===== src/rtl/ctrl_sequencer_pkg.sv =====
// Shared constants for the hardwired control unit: opcodes, ALU selects,
// sequencer states and the opcode-to-ALU-select mapping.
package ctrl_pkg;

  localparam logic [4:0] OP_LD   = 5'd0;
  localparam logic [4:0] OP_LDI  = 5'd1;
  localparam logic [4:0] OP_ST   = 5'd2;
  localparam logic [4:0] OP_ADD  = 5'd3;
  localparam logic [4:0] OP_SUB  = 5'd4;
  localparam logic [4:0] OP_AND  = 5'd5;
  localparam logic [4:0] OP_OR   = 5'd6;
  localparam logic [4:0] OP_SHR  = 5'd7;
  localparam logic [4:0] OP_SHL  = 5'd8;
  localparam logic [4:0] OP_ROR  = 5'd9;
  localparam logic [4:0] OP_ROL  = 5'd10;
  localparam logic [4:0] OP_ADDI = 5'd11;
  localparam logic [4:0] OP_ANDI = 5'd12;
  localparam logic [4:0] OP_ORI  = 5'd13;
  localparam logic [4:0] OP_MUL  = 5'd14;
  localparam logic [4:0] OP_DIV  = 5'd15;
  localparam logic [4:0] OP_NEG  = 5'd16;
  localparam logic [4:0] OP_NOT  = 5'd17;
  localparam logic [4:0] OP_MFHI = 5'd24;
  localparam logic [4:0] OP_MFLO = 5'd25;
  localparam logic [4:0] OP_IN   = 5'd26;
  localparam logic [4:0] OP_NOP  = 5'd27;
  localparam logic [4:0] OP_HALT = 5'd28;

  localparam logic [3:0] ALU_ADD = 4'd0;
  localparam logic [3:0] ALU_SUB = 4'd1;
  localparam logic [3:0] ALU_AND = 4'd2;
  localparam logic [3:0] ALU_OR  = 4'd3;
  localparam logic [3:0] ALU_SHR = 4'd4;
  localparam logic [3:0] ALU_SHL = 4'd5;
  localparam logic [3:0] ALU_ROR = 4'd6;
  localparam logic [3:0] ALU_ROL = 4'd7;
  localparam logic [3:0] ALU_MUL = 4'd8;
  localparam logic [3:0] ALU_DIV = 4'd9;
  localparam logic [3:0] ALU_NEG = 4'd10;
  localparam logic [3:0] ALU_NOT = 4'd11;

  typedef enum logic [2:0] {
    ST_IDLE = 3'd0,
    ST_T0   = 3'd1,
    ST_T1   = 3'd2,
    ST_T2   = 3'd3,
    ST_EX   = 3'd4,
    ST_HALT = 3'd5
  } state_t;

  // Immediate forms and address arithmetic reuse the register-form operation
  function automatic logic [3:0] alu_sel(input logic [4:0] op);
    case (op)
      OP_SUB:           alu_sel = ALU_SUB;
      OP_AND, OP_ANDI:  alu_sel = ALU_AND;
      OP_OR, OP_ORI:    alu_sel = ALU_OR;
      OP_SHR:           alu_sel = ALU_SHR;
      OP_SHL:           alu_sel = ALU_SHL;
      OP_ROR:           alu_sel = ALU_ROR;
      OP_ROL:           alu_sel = ALU_ROL;
      OP_MUL:           alu_sel = ALU_MUL;
      OP_DIV:           alu_sel = ALU_DIV;
      OP_NEG:           alu_sel = ALU_NEG;
      OP_NOT:           alu_sel = ALU_NOT;
      default:          alu_sel = ALU_ADD;
    endcase
  endfunction

endpackage


===== src/rtl/ctrl_sequencer_if.sv =====
// Control bus between the sequencer (master) and the single-bus datapath
// (slave): IR contents, memory handshake and every register strobe.
interface ctrl_sequencer_if #(parameter int NUM_REGS = 16);

  logic [31:0]         ir;
  logic                mem_rdy;
  logic [NUM_REGS-1:0] Rin;
  logic [NUM_REGS-1:0] Rout;
  logic PCout, PCin, IncPC, IRin, MARin, MDRin, MDRout, MDRread;
  logic Yin, Zin, ZLowout, ZHighout, HIin, HIout, LOin, LOout, Cout, InPortout;
  logic [3:0]          ALUselect;
  logic                mem_rd;
  logic                mem_wr;

  modport master (
    input  ir, mem_rdy,
    output Rin, Rout, PCout, PCin, IncPC, IRin, MARin, MDRin, MDRout, MDRread,
           Yin, Zin, ZLowout, ZHighout, HIin, HIout, LOin, LOout, Cout, InPortout,
           ALUselect, mem_rd, mem_wr
  );

  modport slave (
    output ir, mem_rdy,
    input  Rin, Rout, PCout, PCin, IncPC, IRin, MARin, MDRin, MDRout, MDRread,
           Yin, Zin, ZLowout, ZHighout, HIin, HIout, LOin, LOout, Cout, InPortout,
           ALUselect, mem_rd, mem_wr
  );

endinterface


===== src/rtl/ctrl_sequencer_reg_decode.sv =====
// 4-bit register field to one-hot select; all zero when disabled or when the
// field names a register beyond NUM_REGS.
module ctrl_reg_decode #(
  parameter int NUM_REGS = 16
) (
  input  logic [3:0]          field,
  input  logic                en,
  output logic [NUM_REGS-1:0] onehot
);

  // One-hot expansion of the selected field
  always_comb begin
    onehot = '0;
    for (int i = 0; i < NUM_REGS; i++) begin
      if (en && (32'(field) == i)) begin
        onehot[i] = 1'b1;
      end else begin
        onehot[i] = 1'b0;
      end
    end
  end

endmodule


===== src/rtl/ctrl_sequencer.sv =====
// Hardwired fetch/execute sequencer for the single-bus datapath. Defining
// CTRL_ILLEGAL_TRAP_EN makes undefined opcodes halt and raise illegal_op.
module ctrl_sequencer
  import ctrl_pkg::*;
#(
  parameter int NUM_REGS    = 16,
  parameter int MEM_TIMEOUT = 0
) (
  input  logic              clk,
  input  logic              clr,
  ctrl_sequencer_if.master  bus,
  output logic              run,
  output logic              mem_err
`ifdef CTRL_ILLEGAL_TRAP_EN
  ,
  output logic              illegal_op
`endif
);

  localparam int WW = (MEM_TIMEOUT > 1) ? $clog2(MEM_TIMEOUT) : 1;
  localparam logic [WW-1:0] WLIM = WW'((MEM_TIMEOUT > 0) ? MEM_TIMEOUT - 1 : 0);

  state_t        state_r, state_nx_s;
  logic [2:0]    step_r, step_nx_s;
  logic [WW-1:0] wait_r, wait_nx_s;
  logic          mem_err_r, err_set_s, ill_set_s;
  logic          wait_step_s, last_s, halt_s;
  logic          rin_en_s, rout_en_s;
  logic [3:0]    rout_fld_s;
  logic [4:0]    op_s;
  logic [3:0]    ra_s, rb_s, rc_s;
  logic          unused_s;

  assign op_s     = bus.ir[31:27];
  assign ra_s     = bus.ir[26:23];
  assign rb_s     = bus.ir[22:19];
  assign rc_s     = bus.ir[18:15];
  assign unused_s = ^bus.ir[14:0];

  ctrl_reg_decode #(.NUM_REGS(NUM_REGS)) u_rin_dec (
    .field (ra_s),
    .en    (rin_en_s),
    .onehot(bus.Rin)
  );

  ctrl_reg_decode #(.NUM_REGS(NUM_REGS)) u_rout_dec (
    .field (rout_fld_s),
    .en    (rout_en_s),
    .onehot(bus.Rout)
  );

  // Moore strobe decode and next state/step/wait computation
  always_comb begin
    bus.PCout = 1'b0;   bus.PCin = 1'b0;     bus.IncPC = 1'b0;   bus.IRin = 1'b0;
    bus.MARin = 1'b0;   bus.MDRin = 1'b0;    bus.MDRout = 1'b0;  bus.MDRread = 1'b0;
    bus.Yin = 1'b0;     bus.Zin = 1'b0;      bus.ZLowout = 1'b0; bus.ZHighout = 1'b0;
    bus.HIin = 1'b0;    bus.HIout = 1'b0;    bus.LOin = 1'b0;    bus.LOout = 1'b0;
    bus.Cout = 1'b0;    bus.InPortout = 1'b0;
    bus.mem_rd = 1'b0;  bus.mem_wr = 1'b0;   bus.ALUselect = ALU_ADD;
    rin_en_s = 1'b0;    rout_en_s = 1'b0;    rout_fld_s = rb_s;
    state_nx_s = state_r; step_nx_s = step_r; wait_nx_s = '0;
    wait_step_s = 1'b0; last_s = 1'b0;       halt_s = 1'b0;
    err_set_s = 1'b0;   ill_set_s = 1'b0;

    case (state_r)
      ST_IDLE: state_nx_s = ST_T0;
      ST_T0: begin
        bus.PCout = 1'b1; bus.MARin = 1'b1; bus.IncPC = 1'b1;
        state_nx_s = ST_T1;
      end
      ST_T1: begin
        bus.mem_rd = 1'b1; bus.MDRread = 1'b1; bus.MDRin = 1'b1;
        wait_step_s = 1'b1;
        state_nx_s = ST_T2;
      end
      ST_T2: begin
        bus.MDRout = 1'b1; bus.IRin = 1'b1;
        state_nx_s = ST_EX;
        step_nx_s = 3'd0;
      end
      ST_EX: begin
        step_nx_s = step_r + 3'd1;
        case (op_s)
          OP_ADD, OP_SUB, OP_AND, OP_OR, OP_SHR, OP_SHL, OP_ROR, OP_ROL,
          OP_ADDI, OP_ANDI, OP_ORI: begin
            case (step_r)
              3'd0: begin rout_en_s = 1'b1; rout_fld_s = rb_s; bus.Yin = 1'b1; end
              3'd1: begin
                if (op_s == OP_ADDI || op_s == OP_ANDI || op_s == OP_ORI) begin
                  bus.Cout = 1'b1;
                end else begin
                  rout_en_s = 1'b1; rout_fld_s = rc_s;
                end
                bus.ALUselect = alu_sel(op_s); bus.Zin = 1'b1;
              end
              3'd2: begin bus.ZLowout = 1'b1; rin_en_s = 1'b1; last_s = 1'b1; end
              default: last_s = 1'b1;
            endcase
          end
          OP_NEG, OP_NOT: begin
            case (step_r)
              3'd0: begin
                rout_en_s = 1'b1; rout_fld_s = rb_s;
                bus.ALUselect = alu_sel(op_s); bus.Zin = 1'b1;
              end
              3'd1: begin bus.ZLowout = 1'b1; rin_en_s = 1'b1; last_s = 1'b1; end
              default: last_s = 1'b1;
            endcase
          end
          OP_MUL, OP_DIV: begin
            case (step_r)
              3'd0: begin rout_en_s = 1'b1; rout_fld_s = ra_s; bus.Yin = 1'b1; end
              3'd1: begin
                rout_en_s = 1'b1; rout_fld_s = rb_s;
                bus.ALUselect = alu_sel(op_s); bus.Zin = 1'b1;
              end
              3'd2: begin bus.ZLowout = 1'b1; bus.LOin = 1'b1; end
              3'd3: begin bus.ZHighout = 1'b1; bus.HIin = 1'b1; last_s = 1'b1; end
              default: last_s = 1'b1;
            endcase
          end
          // ld/ldi/st share the effective-address steps; Y + C forms rb + offset
          OP_LD, OP_LDI, OP_ST: begin
            case (step_r)
              3'd0: begin rout_en_s = 1'b1; rout_fld_s = rb_s; bus.Yin = 1'b1; end
              3'd1: begin bus.Cout = 1'b1; bus.ALUselect = ALU_ADD; bus.Zin = 1'b1; end
              3'd2: begin
                bus.ZLowout = 1'b1;
                if (op_s == OP_LDI) begin
                  rin_en_s = 1'b1; last_s = 1'b1;
                end else begin
                  bus.MARin = 1'b1;
                end
              end
              3'd3: begin
                if (op_s == OP_ST) begin
                  rout_en_s = 1'b1; rout_fld_s = ra_s; bus.MDRin = 1'b1;
                end else begin
                  bus.mem_rd = 1'b1; bus.MDRread = 1'b1; bus.MDRin = 1'b1;
                  wait_step_s = 1'b1;
                end
              end
              3'd4: begin
                if (op_s == OP_ST) begin
                  bus.mem_wr = 1'b1; wait_step_s = 1'b1;
                end else begin
                  bus.MDRout = 1'b1; rin_en_s = 1'b1;
                end
                last_s = 1'b1;
              end
              default: last_s = 1'b1;
            endcase
          end
          OP_MFHI: begin bus.HIout = 1'b1; rin_en_s = 1'b1; last_s = 1'b1; end
          OP_MFLO: begin bus.LOout = 1'b1; rin_en_s = 1'b1; last_s = 1'b1; end
          OP_IN:   begin bus.InPortout = 1'b1; rin_en_s = 1'b1; last_s = 1'b1; end
          OP_NOP:  last_s = 1'b1;
          OP_HALT: halt_s = 1'b1;
          default: begin
`ifdef CTRL_ILLEGAL_TRAP_EN
            halt_s = 1'b1; ill_set_s = 1'b1;
`else
            last_s = 1'b1;
`endif
          end
        endcase
      end
      ST_HALT: state_nx_s = ST_HALT;
      default: state_nx_s = ST_IDLE;
    endcase

    if (last_s) begin
      state_nx_s = ST_T0; step_nx_s = 3'd0;
    end else if (halt_s) begin
      state_nx_s = ST_HALT; step_nx_s = 3'd0;
    end else begin
      step_nx_s = step_nx_s;
    end

    // A memory step holds its strobes until mem_rdy, or gives up at the limit
    if (wait_step_s && !bus.mem_rdy) begin
      state_nx_s = state_r; step_nx_s = step_r;
      if ((MEM_TIMEOUT > 0) && (wait_r == WLIM)) begin
        state_nx_s = ST_HALT; step_nx_s = 3'd0; err_set_s = 1'b1;
      end else begin
        wait_nx_s = wait_r + WW'(1'b1);
      end
    end else begin
      wait_nx_s = '0;
    end
  end

  // Sequencer state, step and wait counter
  always_ff @(posedge clk or posedge clr) begin
    if (clr) begin
      state_r <= ST_IDLE;
      step_r  <= 3'd0;
      wait_r  <= '0;
    end else begin
      state_r <= state_nx_s;
      step_r  <= step_nx_s;
      wait_r  <= wait_nx_s;
    end
  end

  // Sticky memory timeout flag
  always_ff @(posedge clk or posedge clr) begin
    if (clr) begin
      mem_err_r <= 1'b0;
    end else begin
      mem_err_r <= mem_err_r | err_set_s;
    end
  end

  assign mem_err = mem_err_r;
  assign run     = (state_r != ST_HALT);

`ifdef CTRL_ILLEGAL_TRAP_EN
  logic illegal_r;

  // Sticky illegal-opcode flag
  always_ff @(posedge clk or posedge clr) begin
    if (clr) begin
      illegal_r <= 1'b0;
    end else begin
      illegal_r <= illegal_r | ill_set_s;
    end
  end

  assign illegal_op = illegal_r;
`else
  logic unused_ill_s;
  assign unused_ill_s = ill_set_s;
`endif

endmodule


===== src/flat_wrapper.sv =====
// flat-port wrapper written by rule: the top's interface ports become plain ports
module ctrl_sequencer_flat import ctrl_pkg::*;
#(
  parameter int NUM_REGS    = 16,
  parameter int MEM_TIMEOUT = 0
)
  (clk, clr, run, mem_err, bus_ir, bus_mem_rdy, bus_Rin, bus_Rout, bus_PCout, bus_PCin, bus_IncPC, bus_IRin, bus_MARin, bus_MDRin, bus_MDRout, bus_MDRread, bus_Yin, bus_Zin, bus_ZLowout, bus_ZHighout, bus_HIin, bus_HIout, bus_LOin, bus_LOout, bus_Cout, bus_InPortout, bus_ALUselect, bus_mem_rd, bus_mem_wr);
  ctrl_sequencer_if #(.NUM_REGS(NUM_REGS)) bus_i ();
  input  logic clk;
  input  logic clr;
  output logic run;
  output logic mem_err;
  input wire logic [$bits(bus_i.ir)-1:0] bus_ir;
  input wire logic [$bits(bus_i.mem_rdy)-1:0] bus_mem_rdy;
  output wire logic [$bits(bus_i.Rin)-1:0] bus_Rin;
  output wire logic [$bits(bus_i.Rout)-1:0] bus_Rout;
  output wire logic [$bits(bus_i.PCout)-1:0] bus_PCout;
  output wire logic [$bits(bus_i.PCin)-1:0] bus_PCin;
  output wire logic [$bits(bus_i.IncPC)-1:0] bus_IncPC;
  output wire logic [$bits(bus_i.IRin)-1:0] bus_IRin;
  output wire logic [$bits(bus_i.MARin)-1:0] bus_MARin;
  output wire logic [$bits(bus_i.MDRin)-1:0] bus_MDRin;
  output wire logic [$bits(bus_i.MDRout)-1:0] bus_MDRout;
  output wire logic [$bits(bus_i.MDRread)-1:0] bus_MDRread;
  output wire logic [$bits(bus_i.Yin)-1:0] bus_Yin;
  output wire logic [$bits(bus_i.Zin)-1:0] bus_Zin;
  output wire logic [$bits(bus_i.ZLowout)-1:0] bus_ZLowout;
  output wire logic [$bits(bus_i.ZHighout)-1:0] bus_ZHighout;
  output wire logic [$bits(bus_i.HIin)-1:0] bus_HIin;
  output wire logic [$bits(bus_i.HIout)-1:0] bus_HIout;
  output wire logic [$bits(bus_i.LOin)-1:0] bus_LOin;
  output wire logic [$bits(bus_i.LOout)-1:0] bus_LOout;
  output wire logic [$bits(bus_i.Cout)-1:0] bus_Cout;
  output wire logic [$bits(bus_i.InPortout)-1:0] bus_InPortout;
  output wire logic [$bits(bus_i.ALUselect)-1:0] bus_ALUselect;
  output wire logic [$bits(bus_i.mem_rd)-1:0] bus_mem_rd;
  output wire logic [$bits(bus_i.mem_wr)-1:0] bus_mem_wr;
  assign bus_i.ir = bus_ir;
  assign bus_i.mem_rdy = bus_mem_rdy;
  assign bus_Rin = bus_i.Rin;
  assign bus_Rout = bus_i.Rout;
  assign bus_PCout = bus_i.PCout;
  assign bus_PCin = bus_i.PCin;
  assign bus_IncPC = bus_i.IncPC;
  assign bus_IRin = bus_i.IRin;
  assign bus_MARin = bus_i.MARin;
  assign bus_MDRin = bus_i.MDRin;
  assign bus_MDRout = bus_i.MDRout;
  assign bus_MDRread = bus_i.MDRread;
  assign bus_Yin = bus_i.Yin;
  assign bus_Zin = bus_i.Zin;
  assign bus_ZLowout = bus_i.ZLowout;
  assign bus_ZHighout = bus_i.ZHighout;
  assign bus_HIin = bus_i.HIin;
  assign bus_HIout = bus_i.HIout;
  assign bus_LOin = bus_i.LOin;
  assign bus_LOout = bus_i.LOout;
  assign bus_Cout = bus_i.Cout;
  assign bus_InPortout = bus_i.InPortout;
  assign bus_ALUselect = bus_i.ALUselect;
  assign bus_mem_rd = bus_i.mem_rd;
  assign bus_mem_wr = bus_i.mem_wr;
  ctrl_sequencer #(.NUM_REGS(NUM_REGS), .MEM_TIMEOUT(MEM_TIMEOUT)) u_core (.clk(clk), .clr(clr), .bus(bus_i), .run(run), .mem_err(mem_err));
endmodule

===== config.mk =====
export PLATFORM = asap7
export DESIGN_NAME = ctrl_sequencer_flat
export DESIGN_NICKNAME = d
export VERILOG_FILES = /design/src/rtl/ctrl_sequencer_pkg.sv /design/src/rtl/ctrl_sequencer_if.sv /design/src/rtl/ctrl_sequencer_reg_decode.sv /design/src/rtl/ctrl_sequencer.sv /design/src/flat_wrapper.sv
export SDC_FILE = /design/constraint.sdc
export NUM_CORES = 1
export LEC_CHECK = 0
export ABC_AREA = 1
export BUFFER_PORTS_ARGS = -buffer_cell BUFx2_ASAP7_75t_R
export CORE_MARGIN = 1.2
export CORE_UTILIZATION = 44
export CORNER = TC
export CTS_CLUSTER_SIZE = 30
export DETAILED_ROUTE_END_ITERATION = 7
export GPL_TIMING_DRIVEN = 1
export PLACE_DENSITY = 0.86
export SLEW_MARGIN = 0
export SYNTH_ARGS = -nofsm -noshare
export SYNTH_HDL_FRONTEND = slang
export SYNTH_SLANG_ARGS = --single-unit

===== constraint.sdc =====
# times in ps, capacitances in fF
create_clock -name clk -period 388 [get_ports clk]
set_input_delay 0 -clock clk [delete_from_list [all_inputs] [get_ports clk]]
set_output_delay 0 -clock clk [all_outputs]
set_load 2 [all_outputs]

; ---- After elaboration in Yosys (flattened, before gate mapping)
; Memories as Yosys holds them, arrays and structs flattened.
; Index checks and enable logic that the tools add are counted.
; Widths: inputs -> output; s select.
[word_totals]
ff_bits = 6
rom_bits = 384
output_inout_bits = 58
wordCells = 236
n_memories = 3
[memory_table]
columns = name, depth, word_bits, rd, rd_ports_with_merged_regs, write_ports, line_no
row1 = (no name shown), 32, 4, 1, 0, 0, ctrl_sequencer_pkg.sv:53  ; case (op)
row2 = (no name shown), 32, 4, 1, 0, 0, ctrl_sequencer_pkg.sv:53
row3 = (no name shown), 32, 4, 1, 0, 0, ctrl_sequencer_pkg.sv:53
[op_classes]
add_sub_neg = 1
eq_ne = 62
mux = 114
bitwise = 1
reduce_logical = 53
[ops]
columns = cell, n
row1 = $mux 1, 80
row2 = $eq 4x4->1 const B, 16
row3 = $eq 5x4->1 const B, 8
row4 = $mux 4, 10
row5 = $logic_and 1x1->1, 33
row6 = $eq 4x3->1 const B, 8
row7 = $eq 5x5->1 const B, 6
row8 = $pmux 1 s2, 13
row9 = $pmux 4 s3, 2
row10 = $eq 5x3->1 const B, 4
row11 = $pmux 3 s6, 1
row12 = $eq 4x2->1 const B, 4
row13 = $reduce_or 16->1, 1
row14 = $eq 3x2->1 const B, 4
row15 = $mux 3, 4
row16 = $reduce_or 3->1, 4
row17 = $reduce_or 11->1, 1
row18 = $eq 5x2->1 const B, 2
row19 = $eq 3x3->1 const B, 3
row20 = $eq 4x1->1 const B, 2
row21 = $logic_not 4->1, 2
row22 = $pmux 1 s4, 2
row23 = $eq 3x1->1 const B, 2
row24 = $logic_not 3->1, 2
row25 = 13 further kinds, 17

; ---- Longest topological paths before layout
; Gate-level depths: netlist of run 1.
[logic_depth]
depth_word = 10
depth_mapped = 13
mapped_depth_nobuf = 12

; ---- Modules after synthesis
; From an unflattened synthesis of run 1, not the netlist that was laid out.
[unflattened]
cells_unflattened = 266
area_unflattened_um2 = 27.512
[by_module_without_submodules]
columns = module, n_inst, cells_per_inst, area_per_inst_um2
row1 = ctrl_sequencer, 1, 208, 22.118
row2 = ctrl_reg_decode, 2, 29, 2.697

; ---- Least setup slack after synthesis of run 1
; Ideal clock, no wire load.
[synth_timing]
path_kind = reg-to-reg
from = reg u_core.state_r[2]
to = reg u_core.state_r[2]
setup_ps = 24.2
arrival_ps = 286.7
required_ps = 363.8
path_slack_ps = 77.1
path_stages_with_launch = 12
path_buffers = 2
synth_period_minus_slack_ps = 310.9
path_cell_list = DFFASRHQNx1 > BUFx6f > INVx2 > AND3x2 > BUFx6f > INVx3 > NOR2x1 > INVx1 > OR3x1 > AOI21x1 > NOR2x1 > OAI21x1
[synth_between]
elab_chain_len = 5
word_cells_on_any_way = 16
cone_classes = eq/ne: 6 / mux: 6 / bitwise: 1 / reduce/logical: 3
[synth_rtl]
columns = item, line_no
row1 = from (decl), ctrl_sequencer.sv:23  ; state_t state_r, state_nx_s;
row2 = from (signal assigned), ctrl_sequencer.sv:200  ; state_r <= state_nx_s;
row3 = "parallel branches: the longest is 5 deep, another holds $pmux 3 s6", n/a
; Parallel ways; which one is timed is not known.
; A chain may end at the register's enable or synchronous reset.

; ---- Final worst setup path of run 1
[layout_timing]
from = reg u_core.step_r[0]
to = out bus_Rout[10]
[layout_between]
elab_chain_len = 7
word_cells_on_any_way = 18
cone_classes = eq/ne: 3 / mux: 12 / reduce/logical: 3
[layout_rtl]
columns = item, line_no
row1 = from (decl), ctrl_sequencer.sv:24  ; logic [2:0] step_r, step_nx_s;
row2 = from (signal assigned), ctrl_sequencer.sv:201  ; step_r <= step_nx_s;
row3 = "$eq 3x1->1, or another cell as far along", "ctrl_sequencer.sv:86, ctrl_sequencer.sv:111"
row4 = "$mux 4, or another cell as far along", ctrl_sequencer.sv:86  ; case (step_r)
row5 = $pmux 4 s3 / $mux 1 (equally long branches), "ctrl_sequencer.sv:83, ctrl_sequencer.sv:111"
row6 = $mux 4 / $pmux 1 s4 (equally long branches), "ctrl_sequencer.sv:65, ctrl_sequencer.sv:83"
row7 = $eq 4x4->1 / $mux 1 (equally long branches), "ctrl_sequencer_reg_decode.sv:15, ctrl_sequencer.sv:65"
row8 = $logic_and 1x1->1 *, ctrl_sequencer_reg_decode.sv:15  ; if (en && (32'(field) == i)) begin
row9 = $mux 1 *, ctrl_sequencer_reg_decode.sv:15
row10 = to (decl), flat_wrapper.sv:16  ; output wire logic [$bits(bus_i.Rout)-1:0] bus_Rout;
; Every way passes the cells marked *; elsewhere a longest branch is shown, timed or not.

==> impl_summary.log, run 1 <==
[metrics] maximum cell stage delay along the critical path: 78 ps
[metrics] clock transition time at the flip-flop clock pins of the worst setup and hold paths: 12 ps
[metrics] site row count: 29
[metrics] root cell of the clock tree: BUFx2_ASAP7_75t_R
[metrics] setup repair after global routing missed its margin: no
[metrics] initial core utilization: 45.7%
[metrics] CTS H-Tree Depth: 1
[metrics] area of the mapped netlist: 28.8 µm²
[metrics] commonest non-fill, non-tap cell in the layout: BUFx2_ASAP7_75t_R
[metrics] highest-count cells in the layout ignoring fill and taps: BUFx2_ASAP7_75t_R (80), NOR2x1_ASAP7_75t_R (57), INVx1_ASAP7_75t_R (36)
[metrics] TritonCTS clock tree: done
[metrics] Remaining Overflow, GRT: 0
[metrics] clock net sink count: 6
[metrics] number of design rule violations left after detail routing: 0
[metrics] vias in the first global route: 2411
[metrics] Final Net Count: 399
[metrics] post-synthesis average cell area: 0.102 µm²
[metrics] final number of setup-violating endpoints: 0
[metrics] classification of the worst-slack hold path: in -> reg
[metrics] Area contributors post-synth: NOR2x1_ASAP7_75t_R (17%), NAND2x1_ASAP7_75t_R (10%), DFFASRHQNx1_ASAP7_75t_R (7.9%), OAI21x1_ASAP7_75t_R (7.7%), AOI21x1_ASAP7_75t_R (6.9%)
[metrics] final critical delay including setup and external delays: 369 ps
[metrics] top_reg_cell synth: DFFASRHQNx1_ASAP7_75t_R
[metrics] First-pass DRT Iterations: 3
[metrics] fraction of layout cells with a size suffix above 1: 37.3%
[metrics] global routing usage summed across all routing layers: 7.14%
[metrics] family with the most delay on the worst path: buffers and inverters
[metrics] height of the chip: 10.5 µm
[metrics] detailed placer's ending HPWL: 576 µm
[metrics] worst hold slack after final layout: 3.16 ps
[metrics] portion of synthesized cell area occupied by the leading cell type: 17.3%
[metrics] pre-CTS setup slack: 43.3 ps
[metrics] IO buf count: 75
[metrics] number of buffers on the longest clock path: 2
[metrics] number of max-cap violations: 0
[metrics] area of the die: 110 µm²
[metrics] count of different cell masters after synthesis: 37
[metrics] number of failing hold endpoints at the final stage: 0
[metrics] number of storage elements in the synthesis netlist: 6
[metrics] Async S/R FF share, synth: 100%
[metrics] setup slack after layout: 18.8 ps
[metrics] weighted congestion at the end of routability-driven global placement: 0.530
[metrics] count of final max-slew check failures: 0
[metrics] Worst Setup Path Type: reg -> out
[metrics] Stages on worst setup path: 11
[metrics] cell-by-cell trace of the critical path: BUFx3 -> NOR2x2 -> INVx1 -> AOI21x1 -> NOR2x1 -> OAI21x1 -> INVx1 -> AOI21x1 -> NAND2x2 -> NOR2x1 -> BUFx2
[metrics] maximum clock skew at final layout: 1.56 ps
[metrics] Die Width: 10.5 µm
[metrics] final clock period utilization by the worst path: 95.2%
[metrics] required time at the worst-slack endpoint: 388 ps
[metrics] maximum operating frequency: 2710 MHz
[metrics] FF-to-FF setup slack: 73 ps
[metrics] diode count: 0
[metrics] dominant cell type by area after synthesis: NOR2x1_ASAP7_75t_R
[metrics] pin count of the biggest net entering global routing: 17
[metrics] clock insertion delay at the later pin of the skew report: 35 ps
[metrics] Core ar.: 63.0 µm²
[metrics] design area: 35.8 µm²
[metrics] antenna-violating nets left: 0
[metrics] warning count from the yosys run: 1
[metrics] cell count after synthesis: 283
[metrics] Num CTS Buffers: 3
[metrics] number of vias per cell: 6.03
[metrics] IO Pins: 93
[metrics] synthesis-to-layout area growth: 24.3%
[metrics] depth of the worst register-to-register path: 8
[metrics] count of cells along the worst hold path: 4
[metrics] cell area after placement: 34.6 µm²
[metrics] drt total wl: 659 µm
[metrics] global-route wire length before repair: 1050 µm
[metrics] Data arrival, critical path: 369 ps
[metrics] Max-Slew Margin vs Limit: 78.5%
[metrics] crit start category: flip-flop
[metrics] total number of vias: 2531
[metrics] result of the run: finished, final reports clean
[metrics] Iter 0 DRT Violations: 28
[metrics] Slowest cell on crit path: DFFASRHQNx1_ASAP7_75t_R
[metrics] LEAKAGE: 31.3 nW
[metrics] share of the yosys chip area belonging to registers: 7.90%
[metrics] Critical Path End Type: output port
[metrics] maximum ir drop on the vdd rail: 1870 µV
[metrics] wire per inst: 1.57 µm
[metrics] Final Util: 56.8%
[metrics] buffering stage count on the worst path with inverters included: 4
[metrics] PwrDens: 7180 nW/µm²
[metrics] slew of the pin with the lowest slew margin: 68.9 ps
[metrics] sum of negative setup slack: 0 ps
[metrics] Max FO, Critical Path: 5
## flip-flops by register name, indices dropped and copies added, names as in the netlist
register	flops
u_core.state_r	3
u_core.step_r	3
## worst reg2reg max path, stage delays in order, from the launching register on
cell and delay (ps):
DFFASRHQNx1_ASAP7_75t_R 72, AND3x4_ASAP7_75t_R 50, INVx3_ASAP7_75t_R 19, NOR2x1_ASAP7_75t_R 25, INVx1_ASAP7_75t_R 25, OR3x1_ASAP7_75t_R 35, AOI21x1_ASAP7_75t_R 29, NOR2x1_ASAP7_75t_R 26
OAI21x1_ASAP7_75t_R 16
## area by class of cell
| cell class | instances | area (µm²) |
|---|---|---|
| multi-input combinational | 213 | 22.6 |
| sequential | 6 | 2.27 |
| fill | 362 | 27.2 |
| clock buffer | 3 | 0.219 |
| tap | 58 | 1.69 |
| tie | 8 | 0.350 |
| inverter | 46 | 2.27 |
| timing repair buffer | 86 | 6.40 |
## worst paths after layout
| check | to | from |
|---|---|---|
| setup reg to reg | u_core.state_r[2] | u_core.state_r[0] |
| hold / removal | u_core.step_r[2] | bus_mem_rdy |
| hold reg to reg | u_core.state_r[2] | u_core.state_r[2] |
| min in group asynchronous | u_core.step_r[1] | clr |
| max in group asynchronous | u_core.state_r[1] | clr |
| setup / recovery | bus_Rout[10] | u_core.step_r[0] |
## timing repair
item / in CTS / in global routing
hold buffers: 2 / 0
gates resized for setup: 0 / 1
setup endpoints to repair: 0 / 16
endpoints found under the hold margin: 6 / 0
setup buffers: 0 / 8
## cells in the mapped netlist (2+ instances only)
cell type,count
NOR2x1_ASAP7_75t_R,57
INVx1_ASAP7_75t_R,36
NAND2x1_ASAP7_75t_R,33
OAI21x1_ASAP7_75t_R,19
AOI21x1_ASAP7_75t_R,17
AND3x1_ASAP7_75t_R,15
AO21x1_ASAP7_75t_R,11
NAND2x2_ASAP7_75t_R,10
AND2x2_ASAP7_75t_R,9
BUFx2_ASAP7_75t_R,7
NAND3x1_ASAP7_75t_R,7
BUFx6f_ASAP7_75t_R,6
DFFASRHQNx1_ASAP7_75t_R,6
INVx2_ASAP7_75t_R,6
NOR2x2_ASAP7_75t_R,6
OA21x2_ASAP7_75t_R,5
NOR3x1_ASAP7_75t_R,4
OAI22x1_ASAP7_75t_R,3
OR3x1_ASAP7_75t_R,3
AO32x1_ASAP7_75t_R,2
AOI22x1_ASAP7_75t_R,2
BUFx3_ASAP7_75t_R,2
INVx3_ASAP7_75t_R,2
INVx5_ASAP7_75t_R,2
## cell families after synthesis
group           synth area share (%)
simple gates                    52.4
compound gates                  24.6
flops                           7.90
buf+inv                         13.7
other cells                    0.304
xor+xnor                        1.11
## metrics by stage
step,instances,total power [W]
3_3_place_gp,407,0.000228
4_1_cts,412,0.000244
6_report,420,0.000257
2_1_floorplan,289,0.000210
3_5_place_dp,407,0.000229
5_1_grt,420,0.000269
## layer usage
layer  wire length, µm  global-route usage [%]
M2                 237                    15.3
M3                 326                    15.3
M4                  66                    1.83
M7                   0                       0
M6                   0                       0
M5                  29                    1.89
## where the power goes
group	switching, W	internal, W	total (W)	leakage [nW]
sequential	0.00000903	0.0000274	0.0000364	0.946
combinational	0.000129	0.0000772	0.000207	30.1
clock	0.00000606	0.00000781	0.0000139	0.205
total	0.000145	0.000112	0.000257	31.3
Note: power is estimated with default switching activity, not from simulation.
==> inputs of run 2 (changes only) <==
--- a/config.mk
+++ b/config.mk
@@ -5,15 +5,15 @@
 export SDC_FILE = /design/constraint.sdc
 export NUM_CORES = 1
 export LEC_CHECK = 0
-export ABC_AREA = 1
+export ABC_AREA = 0
 export BUFFER_PORTS_ARGS = -buffer_cell BUFx2_ASAP7_75t_R
 export CORE_MARGIN = 1.2
 export CORE_UTILIZATION = 44
 export CORNER = TC
 export CTS_CLUSTER_SIZE = 30
 export DETAILED_ROUTE_END_ITERATION = 7
-export GPL_TIMING_DRIVEN = 1
-export PLACE_DENSITY = 0.86
+export GPL_TIMING_DRIVEN = 0
+export PLACE_DENSITY = 0.87
 export SLEW_MARGIN = 0
 export SYNTH_ARGS = -nofsm -noshare
 export SYNTH_HDL_FRONTEND = slang
==> run 2 against run 1 <==
  * Clock skew rose by 0.64 ps
  * Maximum frequency fell by 0.67%
  * Total power fell by 0.50%
  * Sequential power fell by 2%
  * Utilization rose by 2.1 points
  * First-iteration DRC count rose by 150%
  * Clock-buffer cell count did not move
  * Critical path depth fell by 3
  * Setup slack got worse by 2.5 ps
  * Clock power barely moved
  * Largest power group unchanged
==> impl_summary.log, run 2 <==
[metrics] antenna-violating nets left: 0 (unchanged)
[metrics] register cell area after layout: 2.27 µm² (unchanged)
[metrics] Critical Path End Type: output port
[metrics] fraction of layout cells with a size suffix above 1: 49.3% (+12 points)
[metrics] highest-count cells in the layout ignoring fill and taps: BUFx2_ASAP7_75t_R (92), AND3x1_ASAP7_75t_R (31), INVx1_ASAP7_75t_R (22)
[metrics] setup slack after layout: 16.3 ps (-2.51 ps)
[metrics] LEAKAGE: 31.2 nW (-0.23%)
[metrics] CTS H-Tree Depth: 1 (unchanged)
[metrics] Core ar.: 58.4 µm² (-7.3%)
[metrics] required time at the worst-slack endpoint: 388 ps (about the same)
[metrics] clock net sink count: 6 (unchanged)
[metrics] maximum operating frequency: 2690 MHz (-0.67%)
[metrics] Max-Slew Margin vs Limit: 77.2% (-1.2 points)
[metrics] Slowest cell on crit path: DFFASRHQNx1_ASAP7_75t_R
[metrics] clock transition time at the flip-flop clock pins of the worst setup and hold paths: 13 ps (about the same)
[metrics] slew of the pin with the lowest slew margin: 72.9 ps (+3.98 ps)
[metrics] classification of the worst-slack hold path: in -> async
[metrics] drt total wl: 743 µm (+13%)
[metrics] detailed placer's ending HPWL: 624 µm (+8.2%)
[metrics] Worst Setup Path Type: reg -> out
[metrics] number of max-cap violations: 0 (unchanged)
[metrics] Area contributors post-synth: AND3x1_ASAP7_75t_R (10%), DFFASRHQNx1_ASAP7_75t_R (8.5%), AND2x2_ASAP7_75t_R (6.9%), NOR2x1_ASAP7_75t_R (6.2%), AO21x1_ASAP7_75t_R (5.6%)
[metrics] Final Instance Count excl. Fillers: 393 (-6.4%)
[metrics] most frequent CP cell: BUFx2_ASAP7_75t_R
[metrics] cell area after placement: 33.9 µm² (-2.1%)
[metrics] post-synthesis average cell area: 0.106 µm² (+3.9%)
[metrics] TritonCTS clock tree: done
[metrics] design area: 34.4 µm² (-3.9%)
[metrics] vias in the first global route: 2476 (+2.7%)
[metrics] total number of vias: 2756 (+8.9%)
[metrics] top_reg_cell synth: DFFASRHQNx1_ASAP7_75t_R
[metrics] area of the die: 104 µm² (-5.5%)
[metrics] cell-by-cell trace of the critical path: BUFx2 -> INVx1 -> OR4x1 -> OA33x2 -> OA22x2 -> OR3x1 -> NOR2x1 -> BUFx2
[metrics] Async S/R FF share, synth: 100% (unchanged)
[metrics] final critical delay including setup and external delays: 372 ps (+2.51 ps)
[metrics] Die Width: 10.2 µm (-2.8%)
[metrics] most frequent cell after synthesis: AND3x1_ASAP7_75t_R
[metrics] registers with the highest flip-flop counts: u_core.state_r (3), u_core.step_r (3)
[metrics] multi-input combinational cell area: 21.5 µm² (-4.6%)
[metrics] height of the chip: 10.2 µm (-2.8%)
[metrics] area of the mapped netlist: 26.7 µm² (-7.1%)
[metrics] IO buf count: 72 (-4.0%)
[metrics] number of vias per cell: 7.01 (+16%)
[metrics] root cell of the clock tree: BUFx2_ASAP7_75t_R
[metrics] number of buffers on the longest clock path: 2 (unchanged)
[metrics] top cells by instance count after synthesis: AND3x1_ASAP7_75t_R (31), INVx1_ASAP7_75t_R (22), AND2x2_ASAP7_75t_R (21)
[metrics] pin count of the biggest net entering global routing: 11 (-6)
[metrics] FF-to-FF setup slack: 68 ps (-4 ps)
[metrics] count of different cell masters after synthesis: 40 (+8.1%)
[metrics] number of placed cells counting well taps: 387 (-4.9%)
[metrics] Iter 0 DRT Violations: 69 (+150%)
[metrics] warning count from the yosys run: 1 (unchanged)
[metrics] buffering stage count on the worst path with inverters included: 3 (-1)
[metrics] family with the most delay on the worst path: simple AND/OR/NAND/NOR gates
[metrics] share of the yosys chip area belonging to registers: 8.51% (+0.61 points)
[metrics] number of failing hold endpoints at the final stage: 0 (unchanged)
[metrics] number of design rule violations left after detail routing: 0 (unchanged)
[metrics] commonest non-fill, non-tap cell in the layout: BUFx2_ASAP7_75t_R
[metrics] number of storage elements in the synthesis netlist: 6 (unchanged)
[metrics] sum of negative setup slack: 0 ps (unchanged)
[metrics] synthesis-to-layout area growth: 28.6%
[metrics] Final Net Count: 374 (-6.3%)
[metrics] site row count: 28 (-3.4%)
[metrics] global routing usage summed across all routing layers: 8.35% (+1.2 points)
[metrics] pre-CTS setup slack: 56.9 ps (+13.6 ps)
[metrics] dominant cell type by area after synthesis: AND3x1_ASAP7_75t_R
[metrics] crit start category: flip-flop
[metrics] maximum ir drop on the vdd rail: 2170 µV (+16%)
[metrics] final clock period utilization by the worst path: 95.8% (+0.65 points)
[metrics] count of final max-slew check failures: 0 (unchanged)
[metrics] Num CTS Buffers: 3 (unchanged)
[metrics] final number of setup-violating endpoints: 0 (unchanged)
[metrics] diode count: 0 (unchanged)
[metrics] Data arrival, critical path: 372 ps (+3 ps)
[metrics] cell count after synthesis: 253 (-11%)
[metrics] initial core utilization: 45.8% (+0.097 points)
[metrics] weighted congestion at the end of routability-driven global placement: 0.548 (+3.4%)
[metrics] maximum clock skew at final layout: 2.21 ps (+0.644 ps)
[metrics] portion of synthesized cell area occupied by the leading cell type: 10.1% (-7.2 points)
[metrics] Max FO, Critical Path: 10 (+5)
[metrics] global-route wire length before repair: 1140 µm (+8.4%)
[metrics] First-pass DRT Iterations: 4 (+1)
[metrics] setup repair after global routing missed its margin: no
[metrics] Remaining Overflow, GRT: 0 (unchanged)
[metrics] clock insertion delay at the later pin of the skew report: 36 ps (about the same)
[metrics] PwrDens: 7440 nW/µm² (+3.5%)
[metrics] IO Pins: 93 (unchanged)
[metrics] wire per inst: 1.89 µm (+20%)
[metrics] result of the run: finished, final reports clean
[metrics] maximum cell stage delay along the critical path: 59 ps (-19 ps)
[metrics] Fill cells: 342 (-5.5%)
[metrics] Gates resized, CTS repair: 0 (unchanged)
[run 2: cell types whose count changed in the layout (fill, tap and decap cells not counted), sizes merged, moves of 11 or more]
cell   delta
AOI21    -12
AND3     +23
INV      -24
BUF      +11
AND2     +11
NAND2    -33
OAI21    -14
AND4     +12
NOR2     -44
[run 2: cell type report]
cell class                 count  share of cell area, %
tap                           56                   4.75
tie                            8                   1.02
inverter                      22                   2.80
sequential                     6                   6.61
buffer                        22                   5.47
multi-input combinational    201                   62.6
clock buffer                   3                  0.636
timing repair buffer          75                   16.1
[run 2: worst paths after layout]
path,from,end,cells past startpoint
setup / recovery,u_core.step_r[0],bus_Rin[1],8
hold / removal,clr,u_core.state_r[1],4
setup reg to reg,u_core.step_r[0],u_core.step_r[1],7
hold reg to reg,u_core.step_r[2],u_core.step_r[2],2
max in group asynchronous,clr,u_core.step_r[2],4
min in group clk,bus_mem_rdy,u_core.state_r[0],4
[run 2: per-stage QoR]
stage / util (%) / hold WS [ps] / power (W)
2_1_floorplan: - / -8.45 / 0.000201
3_3_place_gp: 58.0 / 11.4 / 0.000237
3_5_place_dp: 58.0 / 11.9 / 0.000239
4_1_cts: 58.7 / 7.33 / 0.000253
5_1_grt: 58.9 / 9.19 / 0.000267
6_report: 58.9 / 6.63 / 0.000256
[run 2: power breakdown]
group	leakage [nW]	switching, W	internal [W]	total (W)
Sequential	0.967	0.00000780	0.0000278	0.0000356
Clock	0.205	0.00000634	0.00000782	0.0000142
Combinational	30.0	0.000115	0.0000912	0.000206
[run 2: timing repair]
action	CTS	global route
hold endpoints to repair	6	0
hold buffers	2	0
setup buffers	0	1
endpoints found under the setup margin	0	1
[run 2: logic make-up after synthesis]
| logic type | Yosys count | synth area share [%] |
|---|---|---|
| buffers and inverters | 44 | 10.6 |
| xor gates and xnor gates | 3 | 1.80 |
| adders and majority gates | 1 | 0.491 |
| and+or+nand+nor | 129 | 44.8 |
| AOI/OAI and AO/OA | 68 | 33.5 |
| other | 2 | 0.327 |
| DFF | 6 | 8.51 |
[run 2: worst min-delay path, cell delays in order]
cell and delay, ps:
BUFx2_ASAP7_75t_R 15, BUFx2_ASAP7_75t_R 17, BUFx2_ASAP7_75t_R 17, INVx1_ASAP7_75t_R 24
[run 2: per-layer routing]
metal	wire length [µm]	global-route usage, %
M2	258	19.3
M3	342	16.6
M4	115	2.52
M5	26	1.75
M6	0	0
M7	0	0
==> inputs of run 3 (changes only) <==
--- a/config.mk
+++ b/config.mk
@@ -7,13 +7,15 @@
 export LEC_CHECK = 0
 export ABC_AREA = 0
 export BUFFER_PORTS_ARGS = -buffer_cell BUFx2_ASAP7_75t_R
+export CELL_PAD_IN_SITES_DETAIL_PLACEMENT = 1
+export CELL_PAD_IN_SITES_GLOBAL_PLACEMENT = 1
 export CORE_MARGIN = 1.2
-export CORE_UTILIZATION = 44
+export CORE_UTILIZATION = 36
 export CORNER = TC
 export CTS_CLUSTER_SIZE = 30
 export DETAILED_ROUTE_END_ITERATION = 7
 export GPL_TIMING_DRIVEN = 0
-export PLACE_DENSITY = 0.87
+export PLACE_DENSITY = 0.95
 export SLEW_MARGIN = 0
 export SYNTH_ARGS = -nofsm -noshare
 export SYNTH_HDL_FRONTEND = slang
==> run 3 against run 2 <==
  * Sequential power rose by 1%
  * Flip-flop and latch count did not move
  * Clock-buffer cell count did not move
  * Utilization fell by 11 points
  * Largest cell class unchanged
  * Non-clock buffer count did not move
  * Combinational power barely moved
  * Global-route usage fell by 0.42 points
  * Cell count rose by 1.5%
  * Final area rose by 0.51%
  * Critical path type unchanged
==> impl_summary.log, run 3 (same netlist as run 2, synthesis figures left out) <==
[metrics] result of the run: finished, final reports clean
[metrics] number of buffers on the longest clock path: 2 (unchanged)
[metrics] height of the chip: 11.0 µm (+8.1%)
[metrics] FF-to-FF setup slack: 64 ps (-4 ps)
[metrics] fraction of layout cells with a size suffix above 1: 49.3% (unchanged)
[metrics] final critical delay including setup and external delays: 372 ps (+0.388 ps)
[metrics] cell area after placement: 34.1 µm² (+0.52%)
[metrics] clock insertion delay at the later pin of the skew report: 35 ps (about the same)
[metrics] slew of the pin with the lowest slew margin: 73.2 ps (+0.315 ps)
[metrics] global-route wire length before repair: 1300 µm (+13%)
[metrics] setup slack after layout: 15.9 ps (-0.388 ps)
[metrics] commonest non-fill, non-tap cell in the layout: BUFx2_ASAP7_75t_R
[metrics] sum of negative setup slack: 0 ps (unchanged)
[metrics] cell-by-cell trace of the critical path: BUFx2 -> INVx1 -> OR4x1 -> OA33x2 -> OA22x2 -> OR3x1 -> NOR2x1 -> BUFx2
[metrics] highest-count cells in the layout ignoring fill and taps: BUFx2_ASAP7_75t_R (92), AND3x1_ASAP7_75t_R (31), INVx1_ASAP7_75t_R (22)
[metrics] number of vias per cell: 6.91 (-1.4%)
[metrics] Core ar.: 71.4 µm² (+22%)
[metrics] classification of the worst-slack hold path: in -> async
[metrics] Die Width: 11.0 µm (+8.1%)
[metrics] final clock period utilization by the worst path: 95.9% (+0.10 points)
[metrics] r2r startpoint: u_core.step_r[0]
[metrics] maximum cell stage delay along the critical path: 59 ps (about the same)
[metrics] pin count of the biggest net entering global routing: 11 (unchanged)
[metrics] CTS H-Tree Depth: 1 (unchanged)
[metrics] LEAKAGE: 31.2 nW (unchanged)
[metrics] number of max-cap violations: 0 (unchanged)
[metrics] depth of the worst register-to-register path: 7 (unchanged)
[metrics] vias in the first global route: 2630 (+6.2%)
[metrics] required time at the worst-slack endpoint: 388 ps (about the same)
[metrics] total number of vias: 2758 (+0.073%)
[metrics] antenna-violating nets left: 0 (unchanged)
[metrics] root cell of the clock tree: BUFx2_ASAP7_75t_R
[metrics] Final Instance Count excl. Fillers: 399 (+1.5%)
[metrics] number of failing hold endpoints at the final stage: 0 (unchanged)
[metrics] TritonCTS clock tree: done
[metrics] area of the die: 121 µm² (+17%)
[metrics] maximum operating frequency: 2690 MHz (-0.10%)
[metrics] weighted congestion at the end of routability-driven global placement: 0.536 (-2.1%)
[metrics] Iter 0 DRT Violations: 86 (+25%)
[metrics] Max-Slew Margin vs Limit: 77.1% (-0.098 points)
[metrics] initial core utilization: 37.4% (-8.4 points)
[metrics] Num CTS Buffers: 3 (unchanged)
[metrics] detailed placer's ending HPWL: 687 µm (+10%)
[metrics] count of final max-slew check failures: 0 (unchanged)
[metrics] drt total wl: 829 µm (+12%)
[metrics] Final Net Count: 374 (unchanged)
[metrics] number of placed cells counting well taps: 393 (+1.6%)
[metrics] IO buf count: 72 (unchanged)
[metrics] IO Pins: 93 (unchanged)
[metrics] First-pass DRT Iterations: 4 (unchanged)
[metrics] setup repair after global routing missed its margin: no
[metrics] Slowest cell on crit path: DFFASRHQNx1_ASAP7_75t_R
[metrics] global routing usage summed across all routing layers: 7.93% (-0.42 points)
[metrics] endpoint of the worst register-to-register path: u_core.step_r[1]
[metrics] wire per inst: 2.08 µm (+9.9%)
[metrics] Data arrival, critical path: 372 ps (about the same)
[metrics] clock net sink count: 6 (unchanged)
[metrics] Remaining Overflow, GRT: 0 (unchanged)
[metrics] final number of setup-violating endpoints: 0 (unchanged)
[metrics] most frequent CP cell: BUFx2_ASAP7_75t_R
[metrics] diode count: 0 (unchanged)
[metrics] PwrDens: 7470 nW/µm² (+0.51%)
[metrics] design area: 34.6 µm² (+0.51%)
[metrics] maximum clock skew at final layout: 1.55 ps (-0.656 ps)
[metrics] buffering stage count on the worst path with inverters included: 3 (unchanged)
[metrics] site row count: 31 (+11%)
[metrics] Worst Setup Path Type: reg -> out
[metrics] crit start category: flip-flop
[metrics] family with the most delay on the worst path: simple AND/OR/NAND/NOR gates
[metrics] synthesis-to-layout area growth: 29.3%
[metrics] registers with the highest flip-flop counts: u_core.state_r (3), u_core.step_r (3)
[metrics] Gates resized, CTS repair: 0 (unchanged)
[metrics] number of design rule violations left after detail routing: 0 (unchanged)
[metrics] Critical Path End Type: output port
[metrics] maximum ir drop on the vdd rail: 2090 µV (-3.6%)
[metrics] pre-CTS setup slack: 54.9 ps (-2.02 ps)
[metrics] clock transition time at the flip-flop clock pins of the worst setup and hold paths: 12 ps (about the same)
[metrics] Final Util: 48.4% (-11 points)
[metrics] Max FO, Critical Path: 10 (unchanged)
[metrics] start point of the critical path: u_core.step_r[0]
[run 3: cell counts in the layout (fill, tap and decap cells not counted)]
Identical to the previous run, type by type.
[run 3: layout make-up]
| class | instances | area (µm²) |
|---|---|---|
| Buffer | 22 | 1.88 |
| Clock buffer | 3 | 0.219 |
| Fill cell | 576 | 36.8 |
| Inverter | 22 | 0.962 |
| Multi-Input combinational cell | 201 | 21.5 |
| Sequential cell | 6 | 2.27 |
| Tap cell | 62 | 1.81 |
| Tie cell | 8 | 0.350 |
| Timing Repair Buffer | 75 | 5.54 |
[run 3: metrics by stage]
stage / hold WS (ps) / power [W]
floorplan: -8.45 / 0.000201
global placement: 11.3 / 0.000239
detailed placement: 11.8 / 0.000242
CTS: 7.47 / 0.000257
global route: 6.67 / 0.000270
finish: 8.23 / 0.000258
[run 3: layer usage]
metal  part of all wire, %  routed length [µm]  vias to the layer above  GRT usage (%)
M4                     8.9                  74                       25           1.86
M1                       -                   -                     1086              -
M6                       0                   0                        0              0
M5                     2.4                  20                        0           1.29
M3                      49                 403                      170           16.4
M2                      40                 331                     1477           18.6
M7                       0                   0                        -              0
[run 3: repair_timing]
action / in CTS / in global routing
endpoints found under the hold margin: 6 / 0
setup endpoints to repair: 0 / 1
hold buffers: 2 / 0
setup buffers: 0 / 1
[run 3: how the worst max path moves through the flow]
| stage | depth (start not counted) | slack, ps | endpoint |
|---|---|---|---|
| after floorplan | 7 | 95 | bus_Rin[4] |
| after global placement | 8 | 58 | bus_Rin[5] |
| after detailed placement | 8 | 55 | bus_Rin[4] |
| after CTS | 8 | 15 | bus_Rin[4] |
| after global routing | 8 | 1 | bus_Rin[4] |
| final | 8 | 16 | bus_Rin[4] |
[run 3: tightest hold or removal path: stages]
cell	delay (ps)
BUFx2_ASAP7_75t_R	15
BUFx2_ASAP7_75t_R	17
BUFx2_ASAP7_75t_R	17
INVx1_ASAP7_75t_R	23
[run 3: report_power, final]
group	total, W	switching [W]	leakage [nW]	internal (W)
registers	0.0000360	0.00000814	0.967	0.0000279
clock network	0.0000138	0.00000596	0.205	0.00000782
logic	0.000209	0.000117	30.0	0.0000912
total	0.000258	0.000131	31.2	0.000127
